--- config.mk ---
export PLATFORM = ihp-sg13g2
export DESIGN_NAME = muldiv_seq
export DESIGN_NICKNAME = d
export VERILOG_FILES = /design/src/rtl/muldiv_seq_pkg.sv /design/src/rtl/muldiv_div_step.sv /design/src/rtl/muldiv_seq.sv
export SDC_FILE = /design/constraint.sdc
export NUM_CORES = 1
export LEC_CHECK = 0
export ABC_AREA = 1
export BUFFER_PORTS_ARGS = -buffer_cell sg13g2_buf_2
export CORE_MARGIN = 20
export CORE_UTILIZATION = 47
export DETAILED_ROUTE_END_ITERATION = 6
export HOLD_SLACK_MARGIN = 0.08
export PLACE_DENSITY = 0.65
export SLEW_MARGIN = 20
export SYNTH_ARGS = -nofsm -noshare
export SYNTH_HDL_FRONTEND = slang
export SYNTH_SLANG_ARGS = --single-unit
--- constraint.sdc ---
create_clock -name clk -period 4.8 [get_ports clk]
set_input_delay 0.24 -clock clk [delete_from_list [all_inputs] [get_ports clk]]
set_output_delay 0.24 -clock clk [all_outputs]
set_load 0.02 [all_outputs]
--- src/rtl/muldiv_seq_pkg.sv ---
// -----------------------------------------------------------------------------
// muldiv_seq_pkg
//   Shared definitions for the RV32M multi-cycle multiply/divide sequencer:
//   func3 codes of the M extension, FSM state encodings and operand
//   signedness decode helpers.
// -----------------------------------------------------------------------------
package muldiv_seq_pkg;

  // RV32M func3 encodings
  localparam logic [2:0] F3_MUL    = 3'b000;
  localparam logic [2:0] F3_MULH   = 3'b001;
  localparam logic [2:0] F3_MULHSU = 3'b010;
  localparam logic [2:0] F3_MULHU  = 3'b011;
  localparam logic [2:0] F3_DIV    = 3'b100;
  localparam logic [2:0] F3_DIVU   = 3'b101;
  localparam logic [2:0] F3_REM    = 3'b110;
  localparam logic [2:0] F3_REMU   = 3'b111;

  typedef enum logic [2:0] {
    MD_ST_IDLE = 3'd0,
    MD_ST_MUL  = 3'd1,
    MD_ST_DIV  = 3'd2,
    MD_ST_FIX  = 3'd3,
    MD_ST_DONE = 3'd4
  } md_state_e;

  // rs1 is treated as two's complement for these ops
  function automatic logic op_a_signed(input logic [2:0] f3);
    return (f3 == F3_MULH) || (f3 == F3_MULHSU) || (f3 == F3_DIV) || (f3 == F3_REM);
  endfunction

  // rs2 is treated as two's complement for these ops
  function automatic logic op_b_signed(input logic [2:0] f3);
    return (f3 == F3_MULH) || (f3 == F3_DIV) || (f3 == F3_REM);
  endfunction

endpackage

--- src/rtl/muldiv_div_step.sv ---
// -----------------------------------------------------------------------------
// muldiv_div_step
//   One combinational restoring-division step: shift the next dividend bit
//   (MSB of i_quo) into the partial remainder, subtract the divisor if it
//   fits, and shift the resulting quotient bit into the bottom of i_quo.
// Ports
//   i_rem      partial remainder in
//   i_quo      dividend bits still to consume / quotient bits produced so far
//   i_divisor  divisor magnitude
//   o_rem      partial remainder out
//   o_quo      updated dividend/quotient register
// -----------------------------------------------------------------------------
module muldiv_div_step #(
  parameter int XLEN = 32
) (
  input  logic [XLEN-1:0] i_rem,
  input  logic [XLEN-1:0] i_quo,
  input  logic [XLEN-1:0] i_divisor,
  output logic [XLEN-1:0] o_rem,
  output logic [XLEN-1:0] o_quo
);

  logic [XLEN:0]   w_shifted;
  logic [XLEN-1:0] w_diff;
  logic            w_fits;

  assign w_shifted = {i_rem, i_quo[XLEN-1]};
  assign w_fits    = (w_shifted >= {1'b0, i_divisor});
  // When the divisor fits, the true difference is below the divisor, so the
  // low XLEN bits of the modular subtraction are exact.
  assign w_diff    = w_shifted[XLEN-1:0] - i_divisor;

  assign o_rem = w_fits ? w_diff : w_shifted[XLEN-1:0];
  assign o_quo = {i_quo[XLEN-2:0], w_fits};

endmodule

--- src/rtl/muldiv_seq.sv ---
// -----------------------------------------------------------------------------
// muldiv_seq
//   Multi-cycle sequencer for RV32M ops (MUL/MULH/MULHSU/MULHU/DIV/DIVU/REM/
//   REMU). Operands are latched as magnitudes on accept; shift-add multiply or
//   restoring divide runs one bit per clock; FIX applies the recorded sign.
//   Special divides (x/0, INT_MIN/-1) skip iteration and go straight to FIX.
// Build option
//   MULDIV_FAST_MUL_EN : multiply ops use a single-cycle XLENxXLEN product and
//                        go IDLE -> FIX directly; the MUL state is never used.
// Ports
//   clk     clock, rising edge
//   rst_n   asynchronous active-low reset
//   start   op request, accepted only in IDLE or DONE and not during flush
//   flush   kill in-flight op; result keeps its previous value
//   func3   M-op select
//   op_a    rs1, sampled on the accepting edge
//   op_b    rs2, sampled on the accepting edge
//   busy    registered, high in MUL/DIV/FIX
//   stall   combinational: accepted start or busy
//   done    registered one-cycle pulse, result valid
//   result  registered result, held until a later op completes
// -----------------------------------------------------------------------------
module muldiv_seq
  import muldiv_seq_pkg::*;
#(
  parameter int XLEN  = 32,
  parameter int CNT_W = 6
) (
  input  logic            clk,
  input  logic            rst_n,
  input  logic            start,
  input  logic            flush,
  input  logic [2:0]      func3,
  input  logic [XLEN-1:0] op_a,
  input  logic [XLEN-1:0] op_b,
  output logic            busy,
  output logic            stall,
  output logic            done,
  output logic [XLEN-1:0] result
);

  localparam int                PW          = 2 * XLEN;
  localparam logic [XLEN-1:0]   LP_MIN      = {1'b1, {(XLEN-1){1'b0}}};
  localparam logic [CNT_W-1:0]  LP_CNT_LAST = CNT_W'(XLEN);

  md_state_e       r_state;
  logic            r_busy;
  logic            r_done;
  logic [XLEN-1:0] r_result;
  logic [CNT_W-1:0] r_cnt;
  logic [2:0]      r_f3;
  logic            r_neg;
  logic            r_spec;
  logic [XLEN-1:0] r_hi;   // product high half / partial remainder
  logic [XLEN-1:0] r_lo;   // multiplier+product low half / dividend+quotient
  logic [XLEN-1:0] r_b;    // multiplicand / divisor magnitude

  // ---------------- accept-side decode ----------------
  logic            w_accept;
  logic            w_sa, w_sb, w_neg;
  logic [XLEN-1:0] w_a_mag, w_b_mag;
  logic            w_is_div, w_div_zero, w_div_ovf, w_special;
  logic [XLEN-1:0] w_spec_val;
  logic [XLEN-1:0] w_load_hi, w_load_lo;
  md_state_e       w_acc_state;

  assign w_accept = start & ~flush & ((r_state == MD_ST_IDLE) || (r_state == MD_ST_DONE));

  assign w_sa    = op_a[XLEN-1] & op_a_signed(func3);
  assign w_sb    = op_b[XLEN-1] & op_b_signed(func3);
  assign w_a_mag = w_sa ? -op_a : op_a;
  assign w_b_mag = w_sb ? -op_b : op_b;
  // Unsigned ops have w_sa = w_sb = 0, so only REM needs its own rule.
  assign w_neg   = (func3 == F3_REM) ? w_sa : (w_sa ^ w_sb);

  assign w_is_div   = func3[2];
  assign w_div_zero = (op_b == '0);
  assign w_div_ovf  = ((func3 == F3_DIV) || (func3 == F3_REM)) && (op_a == LP_MIN) && (op_b == '1);
  assign w_special  = w_is_div & (w_div_zero | w_div_ovf);
  // func3[1] separates REM* from DIV*; INT_MIN/-1 quotient is op_a itself.
  assign w_spec_val = func3[1] ? (w_div_zero ? op_a : '0) : (w_div_zero ? '1 : op_a);

`ifdef MULDIV_FAST_MUL_EN
  logic [PW-1:0] w_fast_prod;
  assign w_fast_prod = PW'(w_a_mag) * PW'(w_b_mag);
`endif

  // NOTE: every signal driven here gets a default first so no latch is inferred.
  always_comb begin
    w_load_hi   = '0;
    w_load_lo   = w_special ? w_spec_val : w_a_mag;
    w_acc_state = w_special ? MD_ST_FIX : (w_is_div ? MD_ST_DIV : MD_ST_MUL);
`ifdef MULDIV_FAST_MUL_EN
    if (!w_is_div) begin
      {w_load_hi, w_load_lo} = w_fast_prod;
      w_acc_state            = MD_ST_FIX;
    end
`endif
  end

  // ---------------- iteration datapath ----------------
  logic [CNT_W-1:0] w_cnt_inc;
  logic             w_last;
  logic [XLEN-1:0]  w_rem_nxt, w_quo_nxt;

  assign w_cnt_inc = r_cnt + CNT_W'(1);
  assign w_last    = (w_cnt_inc == LP_CNT_LAST);

`ifndef MULDIV_FAST_MUL_EN
  logic [XLEN:0] w_mul_sum;
  assign w_mul_sum = {1'b0, r_hi} + (r_lo[0] ? {1'b0, r_b} : '0);
`endif

  muldiv_div_step #(.XLEN(XLEN)) u_div_step (
    .i_rem     (r_hi),
    .i_quo     (r_lo),
    .i_divisor (r_b),
    .o_rem     (w_rem_nxt),
    .o_quo     (w_quo_nxt)
  );

  // ---------------- sign fix-up ----------------
  logic [PW-1:0]   w_prod, w_prod_fix;
  logic [XLEN-1:0] w_div_raw, w_fix_result;

  assign w_prod     = {r_hi, r_lo};
  assign w_prod_fix = r_neg ? -w_prod : w_prod;
  assign w_div_raw  = r_f3[1] ? r_hi : r_lo;

  always_comb begin
    w_fix_result = '0;
    if (r_spec)              w_fix_result = r_lo;
    else if (r_f3[2])        w_fix_result = r_neg ? -w_div_raw : w_div_raw;
    else if (r_f3 == F3_MUL) w_fix_result = w_prod_fix[XLEN-1:0];
    else                     w_fix_result = w_prod_fix[PW-1:XLEN];
  end

  // ---------------- FSM ----------------
  // NOTE: datapath registers are reset along with control so a fresh part
  // never exposes X through result or the fix-up path.
  always_ff @(posedge clk or negedge rst_n) begin
    if (!rst_n) begin
      r_state  <= MD_ST_IDLE;
      r_busy   <= 1'b0;
      r_done   <= 1'b0;
      r_result <= '0;
      r_cnt    <= '0;
      r_f3     <= '0;
      r_neg    <= 1'b0;
      r_spec   <= 1'b0;
      r_hi     <= '0;
      r_lo     <= '0;
      r_b      <= '0;
    end else if (flush) begin
      r_state <= MD_ST_IDLE;
      r_busy  <= 1'b0;
      r_done  <= 1'b0;
    end else begin
      // NOTE: state uses non-blocking assignments so every register samples
      // pre-edge values, independent of statement order.
      r_done <= 1'b0;
      case (r_state)
        MD_ST_IDLE, MD_ST_DONE: begin
          if (w_accept) begin
            r_state <= w_acc_state;
            r_busy  <= 1'b1;
            r_f3    <= func3;
            r_neg   <= w_neg;
            r_spec  <= w_special;
            r_hi    <= w_load_hi;
            r_lo    <= w_load_lo;
            r_b     <= w_b_mag;
            r_cnt   <= '0;
          end else begin
            r_state <= MD_ST_IDLE;
          end
        end
`ifndef MULDIV_FAST_MUL_EN
        MD_ST_MUL: begin
          r_hi  <= w_mul_sum[XLEN:1];
          r_lo  <= {w_mul_sum[0], r_lo[XLEN-1:1]};
          r_cnt <= w_cnt_inc;
          if (w_last) r_state <= MD_ST_FIX;
        end
`endif
        MD_ST_DIV: begin
          r_hi  <= w_rem_nxt;
          r_lo  <= w_quo_nxt;
          r_cnt <= w_cnt_inc;
          if (w_last) r_state <= MD_ST_FIX;
        end
        MD_ST_FIX: begin
          r_result <= w_fix_result;
          r_done   <= 1'b1;
          r_busy   <= 1'b0;
          r_state  <= MD_ST_DONE;
        end
        default: begin
          r_state <= MD_ST_IDLE;
          r_busy  <= 1'b0;
        end
      endcase
    end
  end

  assign busy   = r_busy;
  assign done   = r_done;
  assign result = r_result;
  assign stall  = w_accept | r_busy;

endmodule

==> results.json <==
{
  "insertion_delay_ns": 0.38,
  "route.metal3.wl_mm": 28.30,
  "wl_metal2_mm": 32.72,
  "grt_util_all_layers": 0.1072,
  "via_per_inst": 6.500,
  "grt_util_metal3": 0.1700,
  "endpoint_kind": "flop",
  "cts_buffers": 49,
  "worst_pin_slew_ns": 0.7580,
  "busiest_layer": "Metal2",
  "start_util": 0.4833,
  "rrSetupSlack_ns": 0.48,
  "routed-wl-metal4_mm": 3.902,
  "gp_congestion": 0.5092,
  "multi_input_area_mm2": 0.01565,
  "syn_area_per_cell_um2": 11.89,
  "metal2_usage": 0.2643,
  "crit_required_ns": 5.05,
  "diodes": 0,
  "p_comb_frac": 0.512,
  "setup_violations": 0,
  "p_int_w": 0.005047,
  "finalCritPeriodShare": 0.8996,
  "p_total_w": 0.008966,
  "rsz0062_at_grt": "false",
  "rows": 62,
  "place_ws_ns": 0.5370,
  "worstSetupPathType": "flop to flop",
  "wl_per_cell_um": 26.55,
  "cpPeakStageDelay_ns": 0.32,
  "post-place-cells": 2370,
  "worstPathMaxFanout": 7,
  "fin_tns_setup_ns": 0,
  "clock-sinks": 144,
  "pwr-share-clk": 0.166,
  "nWellTaps": 0,
  "io_buffers": 105,
  "violations": "fanout limit",
  "crit_slowest_cell": "dfrbpq_1",
  "finalClockSkew_ns": 0.007988,
  "antenna_found_initial": 0,
  "ioPinCount": 106,
  "hpwl_mm": 52.52,
  "arrival_ns": 4.57,
  "drt_first_pass_iters": 5,
  "switching_share": 0.4369,
  "postSynthCellCount": 2290,
  "yosysUniqueCellTypes": 37,
  "cap_violations": 0,
  "cts-htree-levels": 5,
  "cts_setup_buffers": 0,
  "crit_path_start_kind": "flop",
  "synth_flop_cell": "dfrbpq_1",
  "die_area_mm2": 0.07881,
  "layout-drive-gt1-share": 0.1047,
  "seqCellArea_mm2": 0.007054,
  "p_switching_w": 0.003917,
  "nets": 2503,
  "drt_iter0_drc": 806,
  "hold_viol_final": 0,
  "report.final.slew_viol_count": 0,
  "grt_pass1_vias": 15330,
  "hold_slack_ns": 0.1046,
  "cpMostUsedCell": "nand2_2",
  "syn_area_mm2": 0.02724,
  "drc": 0,
  "coreArea_mm2": 0.05636,
  "max_freq_ghz": 0.2316,
  "yosysWarnings": 1,
  "grt_pass1_wl_mm": 100.6,
  "final.setup.worst_slack_ns": 0.4819,
  "clock_path_buffers": 3,
  "cts.clk_slew.worst_paths_ns": 0.03,
  "die_w_um": 280.7,
  "powerDensity_mw_per_mm2": 317.1,
  "die_y_um": 280.7,
  "hold_class": "input port to flop",
  "ys_seq_area_frac": 0.2590,
  "vias": 15900,
  "synth_seq_cells": 144,
  "routed_wl_mm": 64.94,
  "cts_tree": "done",
  "drtAntennaViolNets": 0,
  "seq_power_share": 0.322,
  "clockRootBuffer": "buf_8",
  "synth_fp_nets": 2361,
  "num-fill-cells": 3513,
  "grt_start_max_net_pins": 17,
  "grt_remaining_overflow": 0,
  "run_status": "finished with violations",
  "synthToLayoutAreaGrowth_pct": 3.823,
  "relSlewSlack": 0.6977,
  "grtUsagemetal4": 0.004622,
  "peakVddDrop_uv": 6087,
  "period_minus_slack_ns": 4.318,
  "drv_fanout": 1,
  "power.leakage_nw": 1872,
  "instances_no_fill": 2446
}
[stage by stage]
stage	area [µm²]	utilization
global placement	26510	0.4704
floorplan	27240	-
global route	28280	0.5018
CTS	28250	0.5012
finish	28280	0.5018
detailed placement	26510	0.4704
[state kept, by name, summed over array words and instances (netlist names), 3 cells and up]
register  cells
r_b          32
r_hi         32
r_lo         32
result       32
r_cnt         6
r_f3          3
r_state       3
[layout make-up]
type,instances,area share
Clock buffer,49,0.05319
Clock inverter,16,0.003080
Inverter,252,0.05460
Multi-Input combinational cell,1689,0.5534
Sequential cell,144,0.2495
Timing Repair Buffer,296,0.08623
[synth_stat cells (17+ instances only)]
library cell / n / share of area
buf_8: 73 / 0.063
nor2b_1: 37 / 0.012
nor3_1: 57 / 0.019
dfrbpq_1: 144 / 0.26
xnor2_1: 62 / 0.033
nand2_2: 27 / 0.011
inv_2: 17 / 0.0045
a21oi_1: 286 / 0.095
inv_1: 223 / 0.045
nand2b_1: 56 / 0.019
a221oi_1: 34 / 0.018
a21o_1: 17 / 0.0079
a22oi_1: 88 / 0.035
buf_1: 107 / 0.029
nand2_1: 326 / 0.087
nand3b_1: 37 / 0.017
xor2_1: 23 / 0.012
nand3_1: 180 / 0.060
nor2_2: 27 / 0.011
nor2_1: 198 / 0.053
o21ai_1: 174 / 0.058
[final timing paths]
path,from,endpoint,cells past startpoint
min in group asynchronous,rst_n,r_lo[28]$_DFFE_PN0P_,2
worst max-delay path,r_lo[1]$_DFFE_PN0P_,result[29]$_DFFE_PN0P_,33
worst min-delay path,op_b[22],r_b[22]$_DFFE_PN0P_,3
max in group asynchronous,rst_n,result[11]$_DFFE_PN0P_,8
worst min register to register,result[16]$_DFFE_PN0P_,result[16]$_DFFE_PN0P_,2
worst max register to register,r_lo[1]$_DFFE_PN0P_,result[29]$_DFFE_PN0P_,33
[per-layer routing]
layer / vias to the layer above / part of all wire
Metal1: 8046 / -
Metal2: 7311 / 0.50
Metal4: 8 / 0.060
Metal3: 535 / 0.44
Metal5: - / 0.00034
[power groups by stage]
| stage | Clock, W | Sequential, W | Combinational (W) |
|---|---|---|---|
| after global placement | 0 | 0.00289 | 0.00442 |
| after detailed placement | 0 | 0.00290 | 0.00450 |
| after global routing | 0.00155 | 0.00295 | 0.00512 |
| final | 0.00149 | 0.00289 | 0.00459 |
| after floorplan | 0 | 0.00259 | 0.00417 |
| after CTS | 0.00149 | 0.00289 | 0.00453 |
[worst max-delay path, delay by kind of cell (launching register included)]
family	cells	cell delay, ns
flip-flops	1	0.32
AO/OA/AOI/OAI	2	0.18
AND/OR/NAND/NOR	27	3.28
XOR/XNOR	1	0.12
buffers and inverters	3	0.25
[repair_timing]
| action | 4_1_cts | 5_1_grt |
|---|---|---|
| hold buffers | 9 | 2 |
| gates resized for setup | 0 | 0 |
| endpoints found under the hold margin | 10 | 2 |
[cells in the final DEF (no fill, tap or decap), drive strengths merged, types with 34 or more instances in the layout]
cell type  count
dfrbpq       144
nor3          68
xnor2         62
nor2         225
a21oi        288
nand3        180
o21ai        174
a22oi         88
a221oi        34
nor2b         40
nand2        353
buf          334
nand2b        59
nand3b        37
inv          268
[cell families (layout without fill, tap and decap cells)]
group	Yosys count	after routing	synth area share
compound gates	601	601	0.2154
flops	144	144	0.2590
xor+xnor	85	85	0.04530
simple gates	1003	1003	0.3139
buf+inv	457	613	0.1664
Note: power is estimated with default switching activity, not from simulation.
